### src/rtl/adder_seq_pkg.sv
// Shared types and default sizes for the multi-cycle adder.
package adder_seq_pkg;

  localparam int unsigned WidthDefault = 32;
  localparam int unsigned ChunkDefault = 8;

  typedef enum logic [1:0] {
    StIdle,
    StRun,
    StDone
  } state_e;

endpackage

### src/rtl/adder_chunk.sv
// Combinational Chunk-bit ripple adder built from full-adder cells.
// Also exposes the carry into the slice MSB so the caller can form signed overflow.
module adder_chunk
  import adder_seq_pkg::*;
#(
  parameter int unsigned Chunk = ChunkDefault
) (
  input  logic [Chunk-1:0] a_i,
  input  logic [Chunk-1:0] b_i,
  input  logic             cin_i,
  output logic [Chunk-1:0] sum_o,
  output logic             cout_o,
  output logic             cmsb_o
);

  logic [Chunk:0] carry;

  assign carry[0] = cin_i;

  for (genvar i = 0; i < Chunk; i++) begin : g_fa
    assign sum_o[i]     = a_i[i] ^ b_i[i] ^ carry[i];
    assign carry[i + 1] = (a_i[i] & b_i[i]) | (carry[i] & (a_i[i] ^ b_i[i]));
  end

  assign cout_o = carry[Chunk];
  assign cmsb_o = carry[Chunk - 1];

endmodule

### src/rtl/adder_seq.sv
// Multi-cycle WIDTH-bit adder, CHUNK bits per clock with a registered inter-chunk carry.
// Define ADDER_SEQ_SUB_EN to add the sub port (a - b via inverted b and carry-in of 1).
module adder_seq
  import adder_seq_pkg::*;
#(
  parameter int unsigned WIDTH = WidthDefault,
  parameter int unsigned CHUNK = ChunkDefault
) (
  input  logic             clk,
  input  logic             rst,
  input  logic             start,
  input  logic [WIDTH-1:0] a,
  input  logic [WIDTH-1:0] b,
  input  logic             cin,
`ifdef ADDER_SEQ_SUB_EN
  input  logic             sub,
`endif
  output logic             busy,
  output logic             done,
  output logic [WIDTH-1:0] sum,
  output logic             cout,
  output logic             ovf
);

  localparam int unsigned NChunk = WIDTH / CHUNK;
  localparam int unsigned IdxW   = (NChunk > 1) ? $clog2(NChunk) : 1;
  localparam logic [IdxW-1:0] LastIdx = IdxW'(NChunk - 1);

  state_e           state_q, state_d;
  logic [IdxW-1:0]  idx_q, idx_d;
  logic             carry_q, carry_d;
  logic [WIDTH-1:0] a_q, a_d, b_q, b_d, sum_q, sum_d;
  logic             busy_q, busy_d, done_q, done_d, cout_q, cout_d, ovf_q, ovf_d;

  logic [31:0]      lsb;
  logic [CHUNK-1:0] slice_sum;
  logic             slice_cout, slice_cmsb;
  logic [WIDTH-1:0] b_in;
  logic             c_in;
  logic             accept;

`ifdef ADDER_SEQ_SUB_EN
  assign b_in = sub ? ~b : b;
  assign c_in = sub ? 1'b1 : cin;
`else
  assign b_in = b;
  assign c_in = cin;
`endif

  assign lsb    = 32'(idx_q) * CHUNK;
  assign accept = start && ((state_q == StIdle) || (state_q == StDone));

  adder_chunk #(
    .Chunk(CHUNK)
  ) u_chunk (
    .a_i   (a_q[lsb +: CHUNK]),
    .b_i   (b_q[lsb +: CHUNK]),
    .cin_i (carry_q),
    .sum_o (slice_sum),
    .cout_o(slice_cout),
    .cmsb_o(slice_cmsb)
  );

  always_comb begin
    state_d = state_q;
    idx_d   = idx_q;
    carry_d = carry_q;
    a_d     = a_q;
    b_d     = b_q;
    sum_d   = sum_q;
    busy_d  = busy_q;
    done_d  = 1'b0;
    cout_d  = cout_q;
    ovf_d   = ovf_q;

    unique case (state_q)
      StIdle: ;
      StRun: begin
        sum_d[lsb +: CHUNK] = slice_sum;
        carry_d             = slice_cout;
        idx_d               = idx_q + 1'b1;
        if (idx_q == LastIdx) begin
          cout_d  = slice_cout;
          ovf_d   = slice_cmsb ^ slice_cout;
          idx_d   = '0;
          busy_d  = 1'b0;
          done_d  = 1'b1;
          state_d = StDone;
        end
      end
      StDone:  state_d = StIdle;
      default: state_d = StIdle;
    endcase

    // A start in DONE restarts immediately; done is already high this cycle.
    if (accept) begin
      a_d     = a;
      b_d     = b_in;
      carry_d = c_in;
      sum_d   = '0;
      idx_d   = '0;
      busy_d  = 1'b1;
      state_d = StRun;
    end
  end

  always_ff @(posedge clk) begin
    if (rst) begin
      state_q <= StIdle;
      idx_q   <= '0;
      carry_q <= 1'b0;
      a_q     <= '0;
      b_q     <= '0;
      sum_q   <= '0;
      busy_q  <= 1'b0;
      done_q  <= 1'b0;
      cout_q  <= 1'b0;
      ovf_q   <= 1'b0;
    end else begin
      state_q <= state_d;
      idx_q   <= idx_d;
      carry_q <= carry_d;
      a_q     <= a_d;
      b_q     <= b_d;
      sum_q   <= sum_d;
      busy_q  <= busy_d;
      done_q  <= done_d;
      cout_q  <= cout_d;
      ovf_q   <= ovf_d;
    end
  end

  assign busy = busy_q;
  assign done = done_q;
  assign sum  = sum_q;
  assign cout = cout_q;
  assign ovf  = ovf_q;

endmodule

### config.mk
export PLATFORM = ihp-sg13g2
export DESIGN_NAME = adder_seq
export DESIGN_NICKNAME = d
export VERILOG_FILES = /design/src/rtl/adder_seq_pkg.sv /design/src/rtl/adder_chunk.sv /design/src/rtl/adder_seq.sv
export SDC_FILE = /design/constraint.sdc
export NUM_CORES = 1
export LEC_CHECK = 0
export BUFFER_PORTS_ARGS = -buffer_cell sg13g2_buf_2
export CAP_MARGIN = 25
export CORE_MARGIN = 20
export CORE_UTILIZATION = 45
export DETAILED_ROUTE_END_ITERATION = 7
export PLACE_DENSITY = 0.79
export SLEW_MARGIN = 20
export SYNTH_ARGS = -nofsm -noshare
export SYNTH_HDL_FRONTEND = slang
export SYNTH_SLANG_ARGS = --single-unit
### constraint.sdc
create_clock -name clk -period 3.4 [get_ports clk]
set_clock_uncertainty 0.1 [all_clocks]
set_input_delay 0.85 -clock clk [delete_from_list [all_inputs] [get_ports clk]]
set_output_delay 0.85 -clock clk [all_outputs]
set_load 0.05 [all_outputs]
==> run summary, run 1 <==
SYNTH
---------------------------------------------------------------------------
Post-synthesis instance area .................................     9740 µm²
Largest area contributor in the netlist ...................... sg13g2_dfrbpq_1
Top area cells in the synthesized netlist .................... sg13g2_dfrbpq_1, sg13g2_nand2_1, sg13g2_a21oi_1, sg13g2_mux4_1, sg13g2_buf_1
Number of synthesis warnings .................................            1
Most instantiated flip-flop cell in the synthesis netlist .... sg13g2_dfrbpq_1
Number of cells produced by synthesis ........................          579
Area share of the largest cell type after synthesis ..........        52.8%
Register bit count reported by yosys .........................          105
Sequential area share after synthesis ........................        52.8%
Average cell area after synthesis ............................     16.8 µm²
Count of distinct cell types in the synthesized netlist ......           32

WORST SETUP PATH
---------------------------------------------------------------------------
Most prevalent standard cell on the critical path ............ sg13g2_buf_1
Ordered cell list for the critical path ...................... buf_2 > buf_1 > mux4_1 > buf_1 > and2_1 > nand2_1 > a21oi_1 > nor4_1 > nand4_1 > o21ai_1
Depth of the worst register-to-register path .................           10
Kind of critical path ........................................      reg2reg
FF-to-FF setup slack .........................................      1.03 ns
Crit Reg-Reg Startpoint ......................................     idx_q[0]
Largest stage delay on the critical path .....................      0.34 ns
Arrival time at the worst endpoint ...........................      2.42 ns
Setup crit start .............................................     idx_q[0]
Maximum fanout count along the critical path .................            8
WP data required .............................................      3.46 ns
Slowest-stage cell, CP ....................................... sg13g2_dfrbpq_1
Capture instance of the worst register-to-register path ......      sum[30]
Kind of end point of the critical path .......................    flip-flop
Critical Path Source Type ....................................    flip-flop
Destination of the critical timing path ......................      sum[30]

ROUTE
---------------------------------------------------------------------------
Sum of Metal4 wire segment lengths after detailed routing ....       821 µm
Starting DRC count in detailed routing .......................          229
DR pass1 iterations ..........................................            4
Number of remaining DRC errors ...............................            0
Total Routed Length ..........................................      19.5 mm
Total number of vias .........................................         4452
Final ANT Viol Nets ..........................................            0
Metal2 wire length ...........................................      9.66 mm
Average vias per placed instance .............................         5.49
Average detailed-routed wire length per instance .............      24.0 µm
Length of routed Metal3 wiring ...............................      9.03 mm

DIE
---------------------------------------------------------------------------
Width of the die .............................................       187 µm
Initial cell density of the core .............................        46.2%
Floorplan die height .........................................       187 µm
Tapcell Cnt ..................................................            0
Area of the core region ......................................    21100 µm²
Row count ....................................................           38
Die area .....................................................    35000 µm²
Count of boundary I/O pins ...................................          104

STA
---------------------------------------------------------------------------
Total count of max-transition violations in the final report .            0
Final Cycle Share ............................................        69.6%
Finish-stage setup viols .....................................            0
Period minus WS final ........................................      2.37 ns
Max-Slew Margin vs Limit .....................................        85.9%
Unrepaired setup endpoints after global routing ..............        false
Maximum frequency from static timing analysis ................      422 MHz
Number of failing hold endpoints at the final stage ..........            0
Slew at the pin closest to its max-slew limit ................     0.353 ns
Number of max-fanout violations in the final report ..........            1
Accumulated negative setup slack .............................         0 ns

PLACE
---------------------------------------------------------------------------
Final weighted congestion in routability-driven placement ....        0.543
Count of buffers inserted at the top-level ports .............          103
HPWL after detailed placement ................................      15.7 mm

CTS
---------------------------------------------------------------------------
Bufs on Longest Clock Path ...................................            2
Number of levels in the clock H-tree .........................            4
Buffer count from post-CTS setup fixing ......................            0
Quantity of hold-fixing buffers added after cts ..............            0
Clock insertion delay at the later pin of the skew report ....      0.30 ns
CTS sink cnt .................................................          105
CTS tree .....................................................        built
Clock tree root buffer cell .................................. sg13g2_buf_8
Post_cts resized .............................................            0
Worst-path clk slew ..........................................      0.03 ns
Total clock buffers created by CTS ...........................           17

PWR
---------------------------------------------------------------------------
PwrDens ......................................................   254 nW/µm²
Sum of internal, switching and leakage power .................      3080 µW
Peak supply drop .............................................    0.00684 V
Total leakage power ..........................................     0.619 µW

GLOBAL ROUTE
---------------------------------------------------------------------------
Aggregate global routing overflow ............................            0
Largest net degree at the start of global routing ............           17
Total track usage ............................................        7.60%
Number of global-route vias before repair ....................         4623
Antenna violations before repair .............................            0
Global-route wire length before repair .......................      29.8 mm

OUTCOME
---------------------------------------------------------------------------
Failing checks ............................................... max-fanout violations
Status ....................................................... finished with violations

FLOW RUN
---------------------------------------------------------------------------
Max-Cap Viols ................................................            0

LAYOUT
---------------------------------------------------------------------------
Final Net Count ..............................................          874
Growth of design area from synthesis to finish ...............        24.3%
Antenna diodes ...............................................            0
Fraction of layout instances using a drive strength above 1 ..        15.3%

HOLD PATH
---------------------------------------------------------------------------
Path type of the worst min-delay path ........................      reg2reg

[report_power, final]
part           internal, µW  total, µW  switching [µW]
clock                   710       1070             359
sequential             1740       1760            21.6
combinational           102        249             147
[cells in the final DEF, fill, tap and decap left out, drive strengths merged, types with 3 or more instances in the layout]
cell    netlist  layout
a21oi       107     107
buf          49     170
o21ai        14      14
xor2          3       3
nor3         10      10
inv           5      12
nand2b        9       9
a21o          5       5
nand2       186     186
nor2b         3       3
tiehi         1     105
nand3        17      17
mux4         16      16
and2          4       4
xnor2        12      12
or2           6       6
nor4          3       3
nor2         12      12
dfrbpq      105     105
mux2          4       4
[worst min path at each step]
| stage | startpoint | to | cells past startpoint |
|---|---|---|---|
| 5_1_grt | sum[30] | sum[30] | 2 |
| 4_1_cts | sum[30] | sum[30] | 2 |
| 3_5_place_dp | sum[30] | sum[30] | 2 |
| 2_1_floorplan | a_q[10] | a_q[10] | 2 |
| 3_3_place_gp | sum[30] | sum[30] | 2 |
| 6_report | sum[30] | sum[30] | 2 |
[per-layer routing]
layer   vias up  share of wire [%]  track usage (%)
Metal3      114                 46             12.8
Metal2     1939                 50             17.9
Metal1     2399                  -                -
Metal4        0                4.2            0.285
Metal5        -                  0                0
[sequential cells by signal, summed over array words and instances (netlist names)]
name,count
done,1
cout,1
state_q,2
a_q,32
sum,32
ovf,1
idx_q,2
carry_q,1
b_q,32
busy,1
[cell type report]
class                   instances  area, µm²
clock buffers                  17        749
clock inverters                 7       38.1
fillers                      1160       8980
inverters                       5       27.2
multi-input cells             419       4090
flip-flops and latches        105       5140
tie cells                     105        762
repair buffers                153       1300
[cell families (layout without fill, tap and decap cells)]
family / after synthesis / in the layout / share of synthesized area [%]
compound gates: 128 / 128 / 12.2
xor+xnor: 15 / 15 / 2.23
buf+inv: 54 / 182 / 5.14
flops: 105 / 105 / 52.8
mux: 20 / 20 / 7.00
other cells: 1 / 105 / 0.0745
simple gates: 256 / 256 / 20.6
[critical path, delay by kind of cell (launching register included)]
family / cells / cell delay (ns)
AOI/OAI and AO/OA: 2 / 0.21
buffers and inverters: 3 / 0.66
DFF: 1 / 0.34
muxes: 1 / 0.32
and+or+nand+nor: 4 / 0.61
[Yosys cell counts (3+ instances only)]
master             n
sg13g2_buf_1      41
sg13g2_nand2b_1    9
sg13g2_or2_1       6
sg13g2_nor2_1     12
sg13g2_nor3_1     10
sg13g2_nand3_1    17
sg13g2_a21o_1      5
sg13g2_mux2_1      4
sg13g2_xor2_1      3
sg13g2_a21oi_1   106
sg13g2_xnor2_1    12
sg13g2_mux4_1     16
sg13g2_inv_1       5
sg13g2_o21ai_1    14
sg13g2_dfrbpq_1  105
sg13g2_nand2_1   186
sg13g2_buf_4       3
sg13g2_and2_1      4
sg13g2_nor2b_1     3
[metrics by stage]
| stage | utilization, % | std cells | cell area [µm²] | hold slack [ns] | worst slack (ns) |
|---|---|---|---|---|---|
| finish | 57.4 | 811 | 12100 | 0.191 | 1.03 |
| detailed placement | 53.7 | 787 | 11300 | 0.183 | 1.06 |
| floorplan | - | 683 | 10500 | 0.177 | 1.69 |
| CTS | 57.4 | 811 | 12100 | 0.192 | 1.04 |
| global route | 57.4 | 811 | 12100 | 0.209 | 0.841 |
| global placement | 53.7 | 787 | 11300 | 0.178 | 1.16 |
No activity file was read; power rests on OpenSTA's default activity.
==> inputs of run 2 (changes only) <==
==> constraint.sdc (replaced) <==
create_clock -name clk -period 2.4 [get_ports clk]
set_clock_uncertainty 0.1 [all_clocks]
set_input_delay 0.6 -clock clk [delete_from_list [all_inputs] [get_ports clk]]
set_output_delay 0.6 -clock clk [all_outputs]
set_load 0.05 [all_outputs]
==> run 2 against run 1 <==
The flow still finishes with violations (max-fanout violations). Via count is 1.3% lower. Fmax grew 9.3%. Cell count is 0.62% higher. Global-route usage shrank 0.34 points.
==> run summary, run 2 (synthesis gave the netlist of run 1 again) <==
DIE
----------------------------------------------------------------------------
Die area ......................................................    35000 µm²   unchanged
Initial cell density of the core ..............................        46.2%   unchanged
Tapcell Cnt ...................................................            0   unchanged
Area of the core region .......................................    21100 µm²   unchanged
Count of boundary I/O pins ....................................          104   unchanged
Floorplan die height ..........................................       187 µm   unchanged
Row count .....................................................           38   unchanged
Width of the die ..............................................       187 µm   unchanged

GLOBAL ROUTE
----------------------------------------------------------------------------
Global-route wire length before repair ........................      28.8 mm   -3.5%
GR peak layer .................................................       Metal2
Global-route track usage on Metal2 ............................        17.2%   -0.66 points
Antenna violations before repair ..............................            0   unchanged
Grt Metal4 use ................................................           0%   -0.29 points
Number of global-route vias before repair .....................         4604   -0.41%
Aggregate global routing overflow .............................            0   unchanged
Metal3 track demand over resource .............................        12.3%   -0.47 points
Total track usage .............................................        7.26%   -0.34 points
Largest net degree at the start of global routing .............           17   unchanged

CTS
----------------------------------------------------------------------------
Clock tree root buffer cell ................................... sg13g2_buf_8
Quantity of hold-fixing buffers added after cts ...............            0   unchanged
CTS sink cnt ..................................................          105   unchanged
Worst-path clk slew ...........................................      0.03 ns   about the same
Buffer count from post-CTS setup fixing .......................            0   unchanged
Total clock buffers created by CTS ............................           17   unchanged
Post_cts resized ..............................................            0   unchanged
Bufs on Longest Clock Path ....................................            2   unchanged
CTS tree ......................................................        built
Number of levels in the clock H-tree ..........................            4   unchanged
Clock insertion delay at the later pin of the skew report .....      0.30 ns   about the same

STA
----------------------------------------------------------------------------
Final Cycle Share .............................................        90.2%   +21 points
Number of max-fanout violations in the final report ...........            1   unchanged
Number of failing hold endpoints at the final stage ...........            0   unchanged
Maximum frequency from static timing analysis .................      462 MHz   +9.3%
Total count of max-transition violations in the final report ..            0   unchanged
Setup slack of the critical path after layout .................     0.235 ns   -0.798 ns
Finish-stage setup viols ......................................            0   unchanged
Unrepaired setup endpoints after global routing ...............        false
Accumulated negative setup slack ..............................         0 ns   unchanged
Worst slack on hold paths .....................................     0.194 ns   +0.00319 ns
Period minus WS final .........................................      2.17 ns   -0.202 ns
Slew at the pin closest to its max-slew limit .................     0.357 ns   +0.00422 ns
Max-Slew Margin vs Limit ......................................        85.8%   -0.17 points

PWR
----------------------------------------------------------------------------
PwrDens .......................................................   357 nW/µm²   +40%
Peak supply drop ..............................................     0.0101 V   +47%
Total leakage power ...........................................     0.623 µW   +0.60%

ROUTE
----------------------------------------------------------------------------
Number of remaining DRC errors ................................            0   unchanged
Sum of Metal4 wire segment lengths after detailed routing .....       240 µm   -71%
Final ANT Viol Nets ...........................................            0   unchanged
Length of routed Metal3 wiring ................................      8.78 mm   -2.8%
Total Routed Length ...........................................      18.6 mm   -4.7%
Starting DRC count in detailed routing ........................          160   -30%
Average vias per placed instance ..............................         5.39   -1.9%
Metal2 wire length ............................................      9.57 mm   -0.90%
Average detailed-routed wire length per instance ..............      22.8 µm   -5.3%
DR pass1 iterations ...........................................            4   unchanged
Total number of vias ..........................................         4395   -1.3%

OUTCOME
----------------------------------------------------------------------------
Status ........................................................ finished with violations
Failing checks ................................................ max-fanout violations

LAYOUT
----------------------------------------------------------------------------
Growth of design area from synthesis to finish ................        24.9%
FILL cells ....................................................         1133   -2.3%
Final Net Count ...............................................          879   +0.57%
Antenna diodes ................................................            0   unchanged
Area taken by multi-input logic gates .........................     4090 µm²   unchanged
Fraction of layout instances using a drive strength above 1 ...        15.6%   +0.27 points
Leading cell types in the layout, fill and taps excluded ...... sg13g2_nand2_1, sg13g2_buf_2, sg13g2_a21oi_1, sg13g2_dfrbpq_1, sg13g2_tiehi
Final Non-Filler Cells ........................................          816   +0.62%
Most common library cell in the layout ignoring fill and taps . sg13g2_nand2_1
Cell area after layout ........................................    12200 µm²   +0.46%
Total area of sequential cells ................................     5140 µm²   unchanged

PLACE
----------------------------------------------------------------------------
Placed Area ...................................................    11400 µm²   +0.50%
Final weighted congestion in routability-driven placement .....        0.538   -0.85%
Placed Cells incl. Taps .......................................          792   +0.64%
Count of buffers inserted at the top-level ports ..............          103   unchanged
Worst slack at placement ......................................     0.231 ns   -0.824 ns
HPWL after detailed placement .................................      15.1 mm   -3.6%

FLOW RUN
----------------------------------------------------------------------------
Max-Cap Viols .................................................            0   unchanged

WORST SETUP PATH
----------------------------------------------------------------------------
WP data required ..............................................      2.45 ns   -1.01 ns
Kind of critical path .........................................      reg2reg
Most prevalent standard cell on the critical path ............. sg13g2_buf_2
Critical Path Source Type .....................................    flip-flop
Ordered cell list for the critical path ....................... buf_8 > buf_2 > mux4_1 > xor2_1 > buf_2 > a21oi_1 > nor4_1 > nand4_1 > o21ai_1
Slowest-stage cell, CP ........................................ sg13g2_dfrbpq_1
Maximum fanout count along the critical path ..................            8   unchanged
Arrival time at the worst endpoint ............................      2.22 ns   -0.20 ns
Largest stage delay on the critical path ......................      0.32 ns   -0.02 ns
Kind of end point of the critical path ........................    flip-flop

HOLD PATH
----------------------------------------------------------------------------
Path type of the worst min-delay path .........................      reg2reg

==> run 2: per-layer routing <==
| metal | vias up | part of all wire [%] |
|---|---|---|
| Metal1 | 2415 | - |
| Metal2 | 1915 | 51 |
| Metal3 | 65 | 47 |
| Metal4 | 0 | 1.3 |
| Metal5 | - | 0 |
==> run 2: worst max-delay path: cells and delay by family, from the launching register on <==
kind,cells,cell delay [ns]
flops,1,0.32
buf+inv,3,0.50
simple gates,2,0.39
compound gates,2,0.20
xor+xnor,1,0.24
mux,1,0.28
==> run 2: path summary, 6_finish.rpt <==
| path | to | cells past startpoint | slack, ns | start |
|---|---|---|---|---|
| hold reg to reg | sum[18] | 2 | 0.19 | sum[18] |
| setup reg to reg | sum[30] | 9 | 0.23 | idx_q[0] |
| setup / recovery | sum[30] | 9 | 0.23 | idx_q[0] |
| hold / removal | sum[18] | 2 | 0.19 | sum[18] |
==> run 2: through the flow <==
stage	util (%)	power, µW
2_1_floorplan	-	2750
3_3_place_gp	53.9	2860
3_5_place_dp	53.9	2860
4_1_cts	57.7	4370
5_1_grt	57.7	4470
6_report	57.7	4340
==> run 2: area by class of cell <==
type	instances	area share [%]
clock buffer	17	6.16
tie	105	6.26
inverter	5	0.224
multi-input combinational	419	33.6
sequential	105	42.3
timing repair buffer	158	11.2
clock inverter	7	0.313
==> run 2: where the power goes <==
group | total [µW] | switching, µW | internal (µW)
Clock | 1500 | 491 | 1010
Combinational | 357 | 209 | 148
Sequential | 2490 | 27.9 | 2460
==> inputs of run 3 (changes only) <==
--- a/config.mk
+++ b/config.mk
@@ -9,6 +9,7 @@
 export CAP_MARGIN = 25
 export CORE_MARGIN = 20
 export CORE_UTILIZATION = 45
+export CTS_BUF_LIST = sg13g2_buf_2
 export DETAILED_ROUTE_END_ITERATION = 7
 export PLACE_DENSITY = 0.79
 export SLEW_MARGIN = 20
==> run 3 against run 2 <==
The run still ends with max-fanout violations unresolved. Wire length hardly changed. First-iteration DRC count is 14% lower. Sequential share of layout area grew 2.2 points. Sequential power about the same. Register-to-register slack is essentially flat. Non-clock buffer count unchanged. Cell count unchanged. Setup slack better by 0.0081 ns.
==> run summary, run 3 (synthesis gave the netlist of run 1 again) <==
OUTCOME
----------------------------------------------------------------------------
Status ........................................................ finished with violations
Failing checks ................................................ max-fanout violations

PWR
----------------------------------------------------------------------------
PwrDens .......................................................   286 nW/µm²   -20%
Total leakage power ...........................................     0.639 µW   +2.5%
Peak supply drop ..............................................    0.00547 V   -46%

WORST SETUP PATH
----------------------------------------------------------------------------
WP data required ..............................................      2.51 ns   +0.06 ns
Arrival time at the worst endpoint ............................      2.27 ns   +0.05 ns
Maximum fanout count along the critical path ..................            8   unchanged
Capture instance of the worst register-to-register path .......      sum[30]
FF-to-FF setup slack ..........................................      0.24 ns   about the same
Kind of end point of the critical path ........................    flip-flop
Critical Path Source Type .....................................    flip-flop
Crit Reg-Reg Startpoint .......................................     idx_q[0]
Depth of the worst register-to-register path ..................            9   unchanged
Kind of critical path .........................................      reg2reg

CTS
----------------------------------------------------------------------------
Number of levels in the clock H-tree ..........................            4   unchanged
Buffer count from post-CTS setup fixing .......................            0   unchanged
Clock tree root buffer cell ................................... sg13g2_buf_2
Total clock buffers created by CTS ............................           17   unchanged
Post_cts resized ..............................................            0   unchanged
Worst-path clk slew ...........................................      0.08 ns   +0.05 ns
Bufs on Longest Clock Path ....................................            2   unchanged
Quantity of hold-fixing buffers added after cts ...............            0   unchanged
CTS sink cnt ..................................................          105   unchanged
CTS tree ......................................................        built
Clock insertion delay at the later pin of the skew report .....      0.34 ns   +0.04 ns

STA
----------------------------------------------------------------------------
Max-Slew Margin vs Limit ......................................        85.8%   about the same
Setup slack of the critical path after layout .................     0.243 ns   +0.00808 ns
Finish-stage setup viols ......................................            0   unchanged
Final Cycle Share .............................................        89.9%   -0.34 points
Number of max-fanout violations in the final report ...........            1   unchanged
Period minus WS final .........................................      2.16 ns   -0.00808 ns
Total count of max-transition violations in the final report ..            0   unchanged
Slew at the pin closest to its max-slew limit .................     0.355 ns   -0.00150 ns
Maximum frequency from static timing analysis .................      464 MHz   +0.37%
Number of failing hold endpoints at the final stage ...........            0   unchanged
Accumulated negative setup slack ..............................         0 ns   unchanged
Unrepaired setup endpoints after global routing ...............        false

PLACE
----------------------------------------------------------------------------
HPWL after detailed placement .................................      15.1 mm   unchanged
Final weighted congestion in routability-driven placement .....        0.538   unchanged
Worst slack at placement ......................................     0.231 ns   unchanged
Count of buffers inserted at the top-level ports ..............          103   unchanged

GLOBAL ROUTE
----------------------------------------------------------------------------
Total track usage .............................................        7.17%   -0.083 points
Number of global-route vias before repair .....................         4608   +0.087%
Global-route wire length before repair ........................      28.6 mm   -0.67%
Largest net degree at the start of global routing .............           17   unchanged
Aggregate global routing overflow .............................            0   unchanged
Antenna violations before repair ..............................            0   unchanged

DIE
----------------------------------------------------------------------------
Row count .....................................................           38   unchanged
Die area ......................................................    35000 µm²   unchanged
Tapcell Cnt ...................................................            0   unchanged
Count of boundary I/O pins ....................................          104   unchanged
Floorplan die height ..........................................       187 µm   unchanged
Area of the core region .......................................    21100 µm²   unchanged
Width of the die ..............................................       187 µm   unchanged
Initial cell density of the core ..............................        46.2%   unchanged

ROUTE
----------------------------------------------------------------------------
Average vias per placed instance ..............................         5.41   +0.36%
Total Routed Length ...........................................      18.6 mm   about the same
Total number of vias ..........................................         4411   +0.36%
Number of remaining DRC errors ................................            0   unchanged
Final ANT Viol Nets ...........................................            0   unchanged
DR pass1 iterations ...........................................            4   unchanged
Average detailed-routed wire length per instance ..............      22.8 µm   about the same
Starting DRC count in detailed routing ........................          137   -14%

HOLD PATH
----------------------------------------------------------------------------
Hold path depth ...............................................            2   unchanged
Start point of the worst hold path ............................      sum[18]
Hold EP .......................................................      sum[18]
Path type of the worst min-delay path .........................      reg2reg

LAYOUT
----------------------------------------------------------------------------
Leading cell types in the layout, fill and taps excluded ...... sg13g2_nand2_1, sg13g2_buf_2, sg13g2_a21oi_1, sg13g2_dfrbpq_1, sg13g2_tiehi
Area taken by multi-input logic gates .........................     4090 µm²   unchanged
Total area of sequential cells ................................     5140 µm²   unchanged
Most common library cell in the layout ignoring fill and taps . sg13g2_nand2_1
FILL cells ....................................................         1186   +4.7%
Antenna diodes ................................................            0   unchanged
Growth of design area from synthesis to finish ................        18.8%
Fraction of layout instances using a drive strength above 1 ...        15.6%   unchanged
Final Net Count ...............................................          879   unchanged

FLOW RUN
----------------------------------------------------------------------------
Max-Cap Viols .................................................            0   unchanged

[run 3: cell type report]
class,instances,share of cell area (%)
Inverter,5,0.235
Multi-Input combinational cell,419,35.4
Timing Repair Buffer,158,11.7
Clock buffer,17,1.33
Tie cell,105,6.58
Sequential cell,105,44.4
Clock inverter,7,0.329
[run 3: power by group]
part	switching [µW]	internal, µW
registers	28.4	2430
clock network	353	148
logic	208	148
[run 3: layer usage]
layer	wire (µm)	vias to the layer above	track usage (%)
Metal5	0	-	0
Metal4	378	0	0
Metal3	8800	63	12.2
Metal2	9420	1933	17.0
Metal1	-	2415	-
[run 3: how the worst max path moves through the flow]
stage / slack [ns] / to / from / depth (start not counted)
6_report: 0.24 / sum[30] / idx_q[0] / 9
5_1_grt: 0.07 / sum[30] / idx_q[0] / 10
4_1_cts: 0.22 / sum[30] / idx_q[0] / 9
3_5_place_dp: 0.23 / sum[30] / idx_q[0] / 9
3_3_place_gp: 0.31 / carry_q / idx_q[0] / 10
2_1_floorplan: 0.69 / sum[15] / idx_q[0] / 11
[run 3: critical path, cell delays in order (launching register included)]
cell and delay [ns]:
sg13g2_dfrbpq_1 0.34, sg13g2_buf_8 0.17, sg13g2_buf_2 0.14, sg13g2_mux4_1 0.28, sg13g2_xor2_1 0.23, sg13g2_buf_2 0.18, sg13g2_a21oi_1 0.05, sg13g2_nor4_1 0.12
sg13g2_nand4_1 0.27, sg13g2_o21ai_1 0.15
[run 3: metrics by stage]
stage          power, µW  util, %  std cells  hold slack, ns  instance area, µm²
2_1_floorplan       2750        -        683           0.177               10500
3_3_place_gp        2860     53.9        792           0.178               11400
3_5_place_dp        2860     53.9        792           0.189               11400
4_1_cts             3330     54.9        816           0.212               11600
5_1_grt             3420     54.9        816           0.222               11600
6_report            3310     54.9        816           0.207               11600
